`config.mk`:
```
export PLATFORM = ihp-sg13g2
export DESIGN_NAME = seq_bin_div_flat
export DESIGN_NICKNAME = d
export VERILOG_FILES = /design/src/rtl/seq_bin_div_if.sv /design/src/rtl/seq_bin_div.sv /design/src/flat_wrapper.sv
export SDC_FILE = /design/constraint.sdc
export NUM_CORES = 1
export LEC_CHECK = 0
export BUFFER_PORTS_ARGS = -buffer_cell sg13g2_buf_2
export CAP_MARGIN = 10
export CELL_PAD_IN_SITES_DETAIL_PLACEMENT = 0
export CELL_PAD_IN_SITES_GLOBAL_PLACEMENT = 2
export CORE_ASPECT_RATIO = 1.75
export CORE_MARGIN = 22
export CORE_UTILIZATION = 35
export CTS_BUF_LIST = sg13g2_buf_4
export CTS_CLUSTER_DIAMETER = 120
export DETAILED_ROUTE_END_ITERATION = 10
export PLACE_DENSITY = 0.91
export SLEW_MARGIN = 10
export SYNTH_ARGS = -nofsm -noshare
export SYNTH_HDL_FRONTEND = slang
export SYNTH_SLANG_ARGS = --single-unit
```
`constraint.sdc`:
```
create_clock -name clk -period 2.1 [get_ports clk]
set_input_delay 0.21 -clock clk [delete_from_list [all_inputs] [get_ports clk]]
set_output_delay 0.21 -clock clk [all_outputs]
set_load 0.01 [all_outputs]
```
`src/rtl/seq_bin_div_if.sv`:
```
// -----------------------------------------------------------------------------
// seq_bin_div_if
// Groups the request/result signals of the sequential binary divider.
//   master : drives start, dividend, divisor; observes the results and flags
//   slave  : the divider itself
// Signals:
//   start     request a division (sampled only while idle)
//   dividend  2*DP_WIDTH-bit unsigned dividend
//   divisor   DP_WIDTH-bit unsigned divisor
//   quotient  DP_WIDTH-bit quotient
//   remainder DP_WIDTH-bit remainder
//   rdy       high while the divider is idle
//   div_zero  sticky zero-divisor flag
//   overflow  sticky quotient-overflow flag
// -----------------------------------------------------------------------------
interface seq_bin_div_if #(
  parameter int DP_WIDTH = 8
);
  logic                    start;
  logic [2*DP_WIDTH-1:0]   dividend;
  logic [DP_WIDTH-1:0]     divisor;
  logic [DP_WIDTH-1:0]     quotient;
  logic [DP_WIDTH-1:0]     remainder;
  logic                    rdy;
  logic                    div_zero;
  logic                    overflow;

  modport master (
    output start, dividend, divisor,
    input  quotient, remainder, rdy, div_zero, overflow
  );

  modport slave (
    input  start, dividend, divisor,
    output quotient, remainder, rdy, div_zero, overflow
  );
endinterface

```
`src/rtl/seq_bin_div.sv`:
```
// -----------------------------------------------------------------------------
// seq_bin_div
// Restoring shift/subtract divider: a 2*DP_WIDTH-bit dividend by a
// DP_WIDTH-bit divisor, one quotient bit per shift/subtract state pair.
// Moore controller S_idle -> S_check -> (S_shift -> S_sub) x DP_WIDTH -> S_idle.
//
// Ports:
//   clk    rising-edge clock
//   rst_b  asynchronous active-low reset
//   bus    seq_bin_div_if.slave (start, dividend, divisor, quotient,
//          remainder, rdy, div_zero, overflow)
//
// Build option:
//   SEQ_BIN_DIV_CHECK_EN  when defined, S_check aborts on a zero divisor
//                         (div_zero) or an oversized quotient (overflow).
//                         When undefined both flags stay 0 and every
//                         division runs the full 2*DP_WIDTH+1 edges.
// -----------------------------------------------------------------------------
module seq_bin_div #(
  parameter int DP_WIDTH = 8
) (
  input  logic         clk,
  input  logic         rst_b,
  seq_bin_div_if.slave bus
);

  localparam int                PW     = $clog2(DP_WIDTH + 1);
  localparam logic [PW-1:0]     P_INIT = PW'(DP_WIDTH);

  typedef enum logic [1:0] {
    S_idle,
    S_check,
    S_shift,
    S_sub
  } state_t;

  state_t                state;
  logic [DP_WIDTH-1:0]   a;      // partial remainder
  logic [DP_WIDTH-1:0]   b;      // divisor
  logic [DP_WIDTH-1:0]   q;      // dividend low half, becomes quotient
  logic                  e;      // bit shifted out of A
  logic [PW-1:0]         p;      // remaining quotient bits
  logic                  div_zero_r;
  logic                  overflow_r;
  logic [DP_WIDTH:0]     diff;

  // Trial subtraction {E,A} - {0,B}; the MSB is the borrow, i.e. negative.
  function automatic logic [DP_WIDTH:0] trial_sub(
    input logic                ext,
    input logic [DP_WIDTH-1:0] acc,
    input logic [DP_WIDTH-1:0] dvs
  );
    trial_sub = {ext, acc} - {1'b0, dvs};
  endfunction

  assign diff = trial_sub(e, a, b);

  always_ff @(posedge clk or negedge rst_b) begin
    if (!rst_b) begin
      state      <= S_idle;
      a          <= '0;
      b          <= '0;
      q          <= '0;
      e          <= 1'b0;
      p          <= P_INIT;
      div_zero_r <= 1'b0;
      overflow_r <= 1'b0;
    end else begin
      case (state)
        S_idle: begin
          if (bus.start) begin
            a          <= bus.dividend[2*DP_WIDTH-1:DP_WIDTH];
            q          <= bus.dividend[DP_WIDTH-1:0];
            b          <= bus.divisor;
            e          <= 1'b0;
            p          <= P_INIT;
            div_zero_r <= 1'b0;
            overflow_r <= 1'b0;
            state      <= S_check;
          end
        end
        S_check: begin
`ifdef SEQ_BIN_DIV_CHECK_EN
          // A >= B means the quotient needs more than DP_WIDTH bits.
          if (b == '0) begin
            div_zero_r <= 1'b1;
            state      <= S_idle;
          end else if (a >= b) begin
            overflow_r <= 1'b1;
            state      <= S_idle;
          end else begin
            state      <= S_shift;
          end
`else
          state <= S_shift;
`endif
        end
        S_shift: begin
          {e, a, q} <= {a, q, 1'b0};
          p         <= p - PW'(1);
          state     <= S_sub;
        end
        S_sub: begin
          // Restoring step: only commit the difference when it did not borrow.
          if (!diff[DP_WIDTH]) begin
            a    <= diff[DP_WIDTH-1:0];
            q[0] <= 1'b1;
          end
          e     <= 1'b0;
          state <= (p != '0) ? S_shift : S_idle;
        end
        default: state <= S_idle;
      endcase
    end
  end

  assign bus.rdy       = (state == S_idle);
  assign bus.quotient  = q;
  assign bus.remainder = a;
  assign bus.div_zero  = div_zero_r;
  assign bus.overflow  = overflow_r;

endmodule

```
`src/flat_wrapper.sv`:
```
// flat-port wrapper written by rule: the top's interface ports become plain ports
module seq_bin_div_flat 
#(
  parameter int DP_WIDTH = 8
)
  (clk, rst_b, bus_start, bus_dividend, bus_divisor, bus_quotient, bus_remainder, bus_rdy, bus_div_zero, bus_overflow);
  seq_bin_div_if #(.DP_WIDTH(DP_WIDTH)) bus_i ();
  input  logic clk;
  input  logic rst_b;
  input wire logic [$bits(bus_i.start)-1:0] bus_start;
  input wire logic [$bits(bus_i.dividend)-1:0] bus_dividend;
  input wire logic [$bits(bus_i.divisor)-1:0] bus_divisor;
  output wire logic [$bits(bus_i.quotient)-1:0] bus_quotient;
  output wire logic [$bits(bus_i.remainder)-1:0] bus_remainder;
  output wire logic [$bits(bus_i.rdy)-1:0] bus_rdy;
  output wire logic [$bits(bus_i.div_zero)-1:0] bus_div_zero;
  output wire logic [$bits(bus_i.overflow)-1:0] bus_overflow;
  assign bus_i.start = bus_start;
  assign bus_i.dividend = bus_dividend;
  assign bus_i.divisor = bus_divisor;
  assign bus_quotient = bus_i.quotient;
  assign bus_remainder = bus_i.remainder;
  assign bus_rdy = bus_i.rdy;
  assign bus_div_zero = bus_i.div_zero;
  assign bus_overflow = bus_i.overflow;
  seq_bin_div #(.DP_WIDTH(DP_WIDTH)) u_core (.clk(clk), .rst_b(rst_b), .bus(bus_i));
endmodule
```
# == Word-level counts from Yosys, hierarchy flattened ==
# Index checks and enable logic that the tools add are counted.
# totals
regBits,31
wordCells,36
out_inout_bits,19
in_bits,27
# classes
n_eq_ne,5
addsub,2
n_reduce_logical,8
muxes,14
# op_table
op,n
$mux 8,3
$pmux 8 s3,1
$pmux 7 s2,1
$sub 9x8->9,1
$pmux 2 s4,1
$pmux 4 s2,1
$pmux 1 s3,2
$reduce_and 2->1,3
$eq 2x2->1 const B,2
$mux 2,2
$mux 4,1
$ne 2x2->1 const B,2
$reduce_bool 4->1,1
$sub 4x1->4 const B,1
$reduce_and 3->1,1
$reduce_bool 3->1,1
$eq 2x1->1 const B,1
$logic_not 2->1,1
$mux 1,2
$reduce_bool 2->1,1

# == Logic depth before layout (Yosys ltp) ==
# Gate-level depths: netlist (run 1).
# depth
depth_word,3
depth_mapped,10
mapped_depth_nobuf,7

# == Worst setup path after synthesis (run 1) ==
# Ideal clock, no wire load.
# synth_path
kind,reg2reg
start,register u_core.a[0] (netlist: u_core.bus.remainder[0])
end,register u_core.a[4] (netlist: u_core.bus.remainder[4])
path_slack_ns,0.723
synth_period_minus_slack_ns,1.377
t_arrival_ns,1.253
setup_time_ns,0.125
path_stages_with_launch,11
n_path_buf,3
required_time_ns,1.975
path_cell_list,dfrbpq_1 nand2b_2 a221oi_1 or3_2 buf_8 nand4_1 and4_1 buf_8 buf_16 o21ai_1 o21ai_1
# synth_via
elab_chain_len,3
word_cells_on_any_way,5
cone_classes,1 x add/sub; 1 x eq/ne; 2 x mux; 1 x reduce/logical
# synth_lines
element,line,rtl
start: declaration,seq_bin_div.sv:38,logic [DP_WIDTH-1:0] a;
start signal: assignment,seq_bin_div.sv:72,a <= bus.dividend[2*DP_WIDTH-1:DP_WIDTH];
start signal: assignment,seq_bin_div.sv:99,"{e, a, q} <= {a, q, 1'b0};"
start signal: assignment,seq_bin_div.sv:106,a <= diff[DP_WIDTH-1:0];
$sub 9x8->9 *,seq_bin_div.sv:53,"trial_sub = {ext, acc} - {1'b0, dvs};"
$mux 8 / $ne 2x2->1 (equally long branches),n/a,
$pmux 8 s3 / $reduce_and 3->1 (equally long branches),n/a,
# Every way passes the cells marked *; elsewhere a longest branch is shown, timed or not. The select of a mux whose other input is x is not followed.
# A chain may end at the register's enable or synchronous reset.

# == Worst setup path in the final report (run 1) ==
# Ends and elaborated chain as after synthesis.

==> impl_metrics.csv, run 1 <==
group,metric,value,unit
worst_hold_path,holdCritPathClass,"in -> reg",
synthesis,ys_warn_count,1,
worst_setup_path,worst-setup-path-type,"reg -> reg",
die,die-width,124,um
die,pin_count,46,
die,initial_core_util,0.362,
placed_design,pre_cts_ws,0.482,ns
grt,antenna_found_initial,0,
synthesis,synth_mux_area_frac,0.0460,
clock_tree,cts_setup_buffers,0,
placed_design,gp_congestion,0.517,
final_layout,multi_input_area,2120,um^2
die,n_tap_cell,0,
worst_setup_path,crit_path_max_incr_delay,0.24,ns
timing,drv_fanout,0,
synthesis,synth_comb_area_leader,"simple AND/OR/NAND/NOR gates",
worst_setup_path,cp-start-kind,"register",
final_layout,n_antenna_cell,0,
die,die_h,184,um
timing,rsz0062_at_grt,"false",
worst_setup_path,worstSetupEndpointType,"register",
clock_tree,clk_path_buf_depth,2,
worst_setup_path,worstPathCellList,"nand2b_2 -> a221oi_1 -> or3_2 -> nand4_1 -> and4_1 -> buf_1 -> or2_2 -> o21ai_1",
clock_tree,tritoncts,"built",
grt,grt_pass1_vias,2143,
timing,hold_ws,0.176,ns
worst_setup_path,cp_data_arrival_time,1.74,ns
final_layout,final_common_cell,"buf_2",
worst_setup_path,cp_num_buf_inv,1,
synthesis,synth_area,3940,um^2
grt,grt-ovfl-total,0,
synthesis,synth_area_per_cell,14.3,um^2
job,cap_viol_max_count,0,
final_layout,final_cell_mix,"buf_2 (43), o21ai_1 (36), dfrbpq_1 (31)",
clock_tree,cts_resized,0,
clock_tree,path_clk_slew,0.04,ns
detailed_routing,dr.pass1.iters,4,
timing,setup_slack,0.458,ns
clock_tree,ctsHoldBuffers,0,
placed_design,dpl.cell_count,324,
synthesis,syn_inst,275,
worst_setup_path,crit_required,2.20,ns
timing,setup_viol,0,
worst_setup_path,cpMaxStageDelayCell,"a221oi_1",
timing,timing.final.hold_violations,0,
die,die-area,22900,um^2
final_layout,layout-drive-gt1-share,0.174,
synthesis,synthTopCellsByArea,"dfrbpq_1 (39%), o21ai_1 (8.3%), mux2_1 (4.6%)",
die,core_area,10900,um^2
synthesis,synth_cell_types,34,
clock_tree,cts_buffers,9,
grt,grt_start_max_net_pins,9,
synthesis,synth-compound-area-share,0.195,
worst_setup_path,path_max_fanout,7,
clock_tree,root_buffer,"buf_4",
clock_tree,cts_htree_levels,3,
timing,post-route-min-period,1.64,ns
timing,relSlewSlack,0.825,
detailed_routing,routed_via_density,6.34,
detailed_routing,ant_nets,0,
detailed_routing,drcViolationCount,0,
timing,slew_viol_final,0,
detailed_routing,routed_wl,8.96,mm
final_layout,syn_to_final_growth,12.0,%
grt,grt_pass1_wl,14.2,mm
detailed_routing,drt_iter0_markers,104,
timing,skew,0.00457,ns
timing,max_clock_freq,0.609,GHz
placed_design,place_hpwl,7.07,mm
synthesis,ys_seq_area_frac,0.385,
synthesis,synth_xor_area_frac,0.0110,
synthesis,ys_seq_elements,31,
synthesis,synth_top_cell_area_share,0.385,
grt,grt_usage,0.0570,
run_status,outcome,"finished, final reports clean",
timing,min_period_over_period,0.782,
synthesis,synthSimpleGateAreaFrac,0.286,
detailed_routing,dr_total_vias,2118,
clock_tree,cts.sinks,31,
final_layout,stdcell_count,334,
worst_setup_path,cp_top_family,"simple AND/OR/NAND/NOR gates",
timing,tightest_slew,0.439,ns
synthesis,yosysTopAreaCell,"dfrbpq_1",
final_layout,register_area,1520,um^2
final_layout,nNetsFinal,362,
final_layout,nFillCells,724,
placed_design,port_buffers,43,
die,rows,36,
detailed_routing,wl_per_cell,26.8,um
clock_tree,insertion_delay,0.22,ns
timing,tns,0,ns
==> registers in the layout, indices dropped and copies added, names as in the netlist <==
| signal | count |
|---|---|
| u_core.b | 8 |
| u_core.bus.quotient | 8 |
| u_core.bus.remainder | 8 |
| u_core.p | 4 |
| u_core.state | 2 |
| u_core.e | 1 |
==> final cells by class <==
cell class,instances,share of cell area
Clock buffer,9,0.0296
Multi-Input combinational cell,212,0.480
Timing Repair Buffer,65,0.124
Clock inverter,1,0.00123
Tie cell,2,0.00329
Inverter,14,0.0173
Sequential cell,31,0.344
==> cells by family (layout without fill, tap and decap cells) <==
logic type                after synthesis  in the layout
AOI/OAI and AO/OA                      76             76
xor gates and xnor gates                3              3
buffers and inverters                  31             89
DFF                                    31             31
muxes                                  10             10
other                                   1              2
and+or+nand+nor                       123            123
==> path summary, 6_finish.rpt <==
kind	cells past startpoint	start	slack, ns	to
min	2	bus_divisor[2]	0.18	u_core.b[2]
min reg2reg	2	u_core.bus.quotient[4]	0.30	u_core.bus.quotient[4]
max reg2reg	8	u_core.bus.remainder[0]	0.46	u_core.bus.remainder[4]
max in group asynchronous	3	rst_b	1.34	u_core.bus.remainder[5]
min in group asynchronous	1	rst_b	0.19	u_core.bus.remainder[0]
max	8	u_core.bus.remainder[0]	0.46	u_core.bus.remainder[4]
==> cells in the mapped netlist <==
library cell and count:
or2_1 2, xnor2_1 2, and2_1 4, buf_16 1, nor2_1 16, tielo 1
o21ai_1 36, nand4_1 5, or3_1 4, buf_2 3, inv_1 14, nand3b_1 3
nor4_1 3, a21oi_1 14, or2_2 3, nand2b_2 1, nand2_1 24, and4_1 3
a22oi_1 12, buf_1 8, buf_4 3, nor2b_2 1, buf_8 2, nor2b_1 17
xor2_1 1, mux2_1 10, a221oi_1 4, nand3_1 9, and3_1 2, dfrbpq_1 31
nor3_1 14, or3_2 1, a21o_1 10, nand2b_1 11
==> worst reg2reg max path, stage delays in order (launching register included) <==
cell and delay, ns:
dfrbpq_1 0.23, nand2b_2 0.15, a221oi_1 0.24, or3_2 0.22, nand4_1 0.13, and4_1 0.19
buf_1 0.13, or2_2 0.15, o21ai_1 0.08
==> routing by layer <==
metal   track usage  part of all wire  routed length, um  vias up
Metal1            -                 -                  -     1114
Metal2        0.168              0.58               5220      944
Metal3       0.0733              0.38               3410       58
Metal4            0             0.035                312        2
Metal5            0            0.0023                 21        -
==> through the flow <==
stage	area, um^2	utilization
after floorplan	3950	-
after global placement	4280	0.392
after detailed placement	4280	0.392
after CTS	4420	0.405
after global routing	4420	0.405
final	4420	0.405
Power of run 1 is not shown: default switching activity piles up to over one toggle a cycle in this logic, so the estimate is an artifact.
==> run 2: changes to the inputs <==
==> constraint.sdc (replaced) <==
create_clock -name clk -period 1.7 [get_ports clk]
set_input_delay 0.17 -clock clk [delete_from_list [all_inputs] [get_ports clk]]
set_output_delay 0.17 -clock clk [all_outputs]
set_load 0.01 [all_outputs]
==> run 2 against run 1 <==
Compared with the run above:
- via count grew 1.3%
- clock-buffer cell count is the same
- worst hold slack lost 0.039 ns
- global-route usage grew 0.085 points
- sequential share of layout area shrank 0.27 points
- flip-flop and latch count is the same
- non-clock buffer count grew 4
- largest cell class unchanged
- register-to-register slack lost 0.28 ns
- critical path type unchanged
- first-iteration DRC count shrank 13%
- final area grew 0.78%
- critical path depth is the same
- critical endpoint is now u_core.bus.remainder[5]
==> impl_metrics.csv, run 2 (synthesized netlist as in run 1, its figures left out) <==
group,metric,value,unit
run_status,outcome,"finished, final reports clean",
clock_tree,tritoncts,"built",
worst_setup_path,rr_worst_depth,8,
timing,post-route-min-period,1.53,ns
clock_tree,cts_setup_buffers,0,
job,cap_viol_max_count,0,
clock_tree,ctsHoldBuffers,0,
timing,tns,0,ns
final_layout,final_common_cell,"buf_2",
detailed_routing,drcViolationCount,0,
die,initial_core_util,0.362,
detailed_routing,dr.pass1.iters,4,
clock_tree,cts_htree_levels,3,
worst_setup_path,r2r_slack,0.17,ns
placed_design,place_hpwl,7.29,mm
detailed_routing,dr_total_vias,2145,
detailed_routing,wirelength_metal2,5.31,mm
detailed_routing,dr_wl_metal4,399,um
worst_setup_path,worstPathCellList,"nand2b_2 -> a221oi_1 -> or3_2 -> nand4_1 -> and4_1 -> buf_2 -> or2_2 -> o21ai_1",
final_layout,nNetsFinal,366,
final_layout,layout-drive-gt1-share,0.180,
die,die-area,22900,um^2
grt,antenna_found_initial,0,
worst_hold_path,holdCritPathClass,"in -> reg",
timing,setup_viol,0,
clock_tree,root_buffer,"buf_4",
die,die-width,124,um
timing,slew_viol_final,0,
worst_hold_path,whs_path_depth,2,
clock_tree,insertion_delay,0.22,ns
timing,rsz0062_at_grt,"false",
grt,grt-ovfl-total,0,
worst_setup_path,cp_data_arrival_time,1.62,ns
worst_setup_path,crit_required,1.80,ns
clock_tree,cts_resized,0,
grt,grt_pass1_wl,14.3,mm
detailed_routing,ant_nets,0,
worst_setup_path,r2r-end,"u_core.bus.remainder[5]",
grt,grt_usage,0.0579,
final_layout,syn_to_final_growth,12.8,%
timing,drv_fanout,0,
clock_tree,cts_buffers,9,
clock_tree,path_clk_slew,0.04,ns
die,pin_count,46,
worst_setup_path,cp_num_buf_inv,1,
worst_hold_path,hp-start,"bus_divisor[4]",
worst_hold_path,holdPathEnd,"u_core.b[4]",
final_layout,nFillCells,734,
placed_design,gp_congestion,0.520,
grt,grt_start_max_net_pins,9,
worst_setup_path,cp_top_family,"simple AND/OR/NAND/NOR gates",
die,die_h,184,um
worst_setup_path,cpMaxStageDelayCell,"a221oi_1",
timing,tightest_slew,0.311,ns
detailed_routing,routed_wl,9.19,mm
clock_tree,clk_path_buf_depth,2,
timing,relSlewSlack,0.876,
die,core_area,10900,um^2
final_layout,final_cell_mix,"buf_2 (46), o21ai_1 (36), dfrbpq_1 (31)",
clock_tree,cts.sinks,31,
worst_setup_path,path_max_fanout,7,
worst_setup_path,crit_path_max_incr_delay,0.23,ns
die,n_tap_cell,0,
timing,skew,0.00519,ns
placed_design,port_buffers,43,
final_layout,n_antenna_cell,0,
timing,timing.final.hold_violations,0,
detailed_routing,wl_metal3,3.44,mm
timing,max_clock_freq,0.655,GHz
detailed_routing,wl_per_cell,27.2,um
worst_setup_path,worst-setup-path-type,"reg -> reg",
die,rows,36,
worst_setup_path,worstSetupEndpointType,"register",
worst_setup_path,cp-start-kind,"register",
detailed_routing,drt_iter0_markers,90,
detailed_routing,routed_via_density,6.35,
grt,grt_pass1_vias,2169,
worst_setup_path,r2r-start,"u_core.bus.remainder[0]",
timing,min_period_over_period,0.898,
## run 2: cell types whose count changed in the layout (fill, tap and decap cells not counted), sizes merged
cell  previous run  this run
buf             74        78
## run 2: metal layers
| metal | vias up | global-route usage | share of wire |
|---|---|---|---|
| Metal1 | 1118 | - | - |
| Metal2 | 963 | 0.166 | 0.58 |
| Metal3 | 60 | 0.0752 | 0.37 |
| Metal4 | 4 | 0.00291 | 0.043 |
| Metal5 | - | 0 | 0.0039 |
## run 2: how the worst max path moves through the flow
stage / startpoint / to / slack (ns) / cells past startpoint
floorplan: u_core.bus.remainder[0] / u_core.bus.remainder[4] / 0.32 / 10
global placement: u_core.bus.remainder[4] / u_core.bus.remainder[4] / 0.24 / 8
detailed placement: u_core.bus.remainder[0] / u_core.bus.remainder[5] / 0.19 / 8
CTS: u_core.bus.remainder[0] / u_core.bus.remainder[5] / 0.18 / 8
global route: u_core.bus.remainder[0] / u_core.bus.remainder[1] / 0.05 / 8
finish: u_core.bus.remainder[0] / u_core.bus.remainder[5] / 0.17 / 8
## run 2: stage by stage
| stage | utilization | hold WS (ns) | worst slack, ns | cells | cell area, um^2 |
|---|---|---|---|---|---|
| 3_3_place_gp | 0.396 | 0.292 | 0.241 | 328 | 4310 |
| 4_1_cts | 0.408 | 0.122 | 0.181 | 338 | 4450 |
| 5_1_grt | 0.408 | 0.101 | 0.0505 | 338 | 4450 |
| 6_report | 0.408 | 0.137 | 0.173 | 338 | 4450 |
| 3_5_place_dp | 0.396 | 0.291 | 0.190 | 328 | 4310 |
| 2_1_floorplan | - | 0.267 | 0.323 | 276 | 3950 |
## run 2: final cells by class
cell class	instances	area, um^2	share of cell area
Clock inverter	1	5.44	0.00122
Clock buffer	9	131	0.0294
Sequential cell	31	1520	0.341
Multi-Input combinational cell	212	2120	0.477
Tie cell	2	14.5	0.00326
Inverter	14	76.2	0.0171
Timing Repair Buffer	69	584	0.131
## run 2: worst register-to-register path: stages, from the launching register on
cell and delay, ns:
dfrbpq_1 0.22, nand2b_2 0.14, a221oi_1 0.23, or3_2 0.20
nand4_1 0.11, and4_1 0.17, buf_2 0.12, or2_2 0.13
o21ai_1 0.07
Power of run 2 is left out for the same reason.
==> run 3: changes to the inputs <==
==> constraint.sdc (replaced) <==
create_clock -name clk -period 1.8 [get_ports clk]
set_input_delay 0.18 -clock clk [delete_from_list [all_inputs] [get_ports clk]]
set_output_delay 0.18 -clock clk [all_outputs]
set_load 0.01 [all_outputs]
==> run 3 against run 2 <==
Compared with the run above:
- fmax down 5.8%
- wire length is 1.3% lower
- final area shrank 0.57%
- flip-flop and latch count did not move
- clock skew increased by 0.00088 ns
- die area is the same
==> impl_metrics.csv, run 3 (synthesized netlist as in run 1, its figures left out) <==
group,metric,value,unit
run_status,outcome,"finished, final reports clean",
worst_setup_path,cp_top_family,"simple AND/OR/NAND/NOR gates",
final_layout,syn_to_final_growth,12.2,%
clock_tree,insertion_delay,0.22,ns
final_layout,nNetsFinal,363,
clock_tree,tritoncts,"built",
clock_tree,path_clk_slew,0.04,ns
timing,drv_fanout,0,
grt,top_usage_layer,"Metal2",
grt,grt_pass1_wl,14.2,mm
worst_setup_path,path_max_fanout,7,
final_layout,n_antenna_cell,0,
timing,min_period_over_period,0.900,
timing,tightest_slew,0.323,ns
detailed_routing,drcViolationCount,0,
worst_setup_path,crit_required,1.89,ns
die,die_h,184,um
worst_hold_path,hp-start,"bus_divisor[5]",
worst_setup_path,rr_worst_depth,8,
clock_tree,clk_path_buf_depth,2,
worst_setup_path,cp_data_arrival_time,1.71,ns
worst_setup_path,cp-start-kind,"register",
grt,grt-ovfl-total,0,
clock_tree,cts.sinks,31,
grt,antenna_found_initial,0,
final_layout,postLayoutCoreUtil,0.406,
die,die-width,124,um
timing,hold_ws,0.148,ns
grt,metal2_usage,0.164,
final_layout,nFillCells,743,
timing,post-route-min-period,1.62,ns
clock_tree,cts_setup_buffers,0,
worst_hold_path,whs_path_depth,2,
die,die-area,22900,um^2
placed_design,place_hpwl,7.13,mm
timing,max_clock_freq,0.617,GHz
timing,rsz0062_at_grt,"false",
final_layout,final_common_cell,"buf_2",
timing,relSlewSlack,0.871,
final_layout,layout-drive-gt1-share,0.176,
die,pin_count,46,
timing,tns,0,ns
placed_design,gp_congestion,0.522,
detailed_routing,routed_wl,9.06,mm
worst_setup_path,r2r-start,"u_core.bus.remainder[0]",
timing,setup_viol,0,
detailed_routing,wl_per_cell,27.1,um
grt,use_metal3,0.0770,
detailed_routing,ant_nets,0,
die,initial_core_util,0.362,
final_layout,final_cell_mix,"buf_2 (44), o21ai_1 (36), dfrbpq_1 (31)",
worst_hold_path,holdPathEnd,"u_core.b[5]",
worst_setup_path,crit_path_max_incr_delay,0.23,ns
worst_setup_path,worstPathCellList,"nand2b_2 -> a221oi_1 -> or3_2 -> nand4_1 -> and4_1 -> buf_1 -> or2_2 -> o21ai_1",
clock_tree,root_buffer,"buf_4",
detailed_routing,dr.pass1.iters,4,
placed_design,port_buffers,43,
clock_tree,cts_htree_levels,3,
worst_setup_path,worst-setup-path-type,"reg -> reg",
timing,timing.final.hold_violations,0,
timing,slew_viol_final,0,
grt,grt_start_max_net_pins,9,
detailed_routing,routed_via_density,6.28,
worst_setup_path,r2r-end,"u_core.bus.remainder[4]",
job,cap_viol_max_count,0,
clock_tree,ctsHoldBuffers,0,
clock_tree,cts_buffers,9,
worst_setup_path,cp_num_buf_inv,1,
worst_setup_path,worstSetupEndpointType,"register",
grt,grt_pass1_vias,2155,
die,rows,36,
grt,grt_usage,0.0574,
detailed_routing,dr_total_vias,2104,
die,n_tap_cell,0,
timing,skew,0.00607,ns
worst_setup_path,cpMaxStageDelayCell,"dfrbpq_1",
worst_hold_path,holdCritPathClass,"in -> reg",
die,core_area,10900,um^2
worst_setup_path,r2r_slack,0.18,ns
grt,gr-usage-metal4,0,
clock_tree,cts_resized,0,
detailed_routing,drt_iter0_markers,148,
==> run 3: layout make-up <==
class                   count  area [um^2]  area share
tie cells                   2         14.5     0.00328
clock buffers               9          131      0.0295
repair buffers             66          559       0.126
inverters                  14         76.2      0.0172
clock inverters             1         5.44     0.00123
multi-input cells         212         2120       0.479
flip-flops and latches     31         1520       0.343
==> run 3: worst max-delay path by stage <==
stage,startpoint,end,cells after the start
after floorplan,u_core.bus.remainder[0],u_core.bus.remainder[4],10
after global placement,u_core.bus.remainder[6],u_core.bus.remainder[4],8
after detailed placement,u_core.bus.remainder[0],u_core.bus.remainder[1],8
after CTS,u_core.bus.remainder[0],u_core.bus.remainder[1],8
after global routing,u_core.bus.remainder[6],u_core.bus.remainder[1],8
final,u_core.bus.remainder[0],u_core.bus.remainder[4],8
==> run 3: routing by layer <==
layer   routed length [um]  vias up
Metal1                   -     1114
Metal2                5440      965
Metal3                3460       25
Metal4                 164        0
Metal5                   0        -
==> run 3: stage by stage <==
stage | instances | worst slack (ns) | area [um^2]
2_1_floorplan | 276 | 0.423 | 3950
3_3_place_gp | 325 | 0.248 | 4290
3_5_place_dp | 325 | 0.216 | 4290
4_1_cts | 335 | 0.202 | 4430
5_1_grt | 335 | 0.0595 | 4430
6_report | 335 | 0.179 | 4430
Power of run 3 is left out for the same reason.
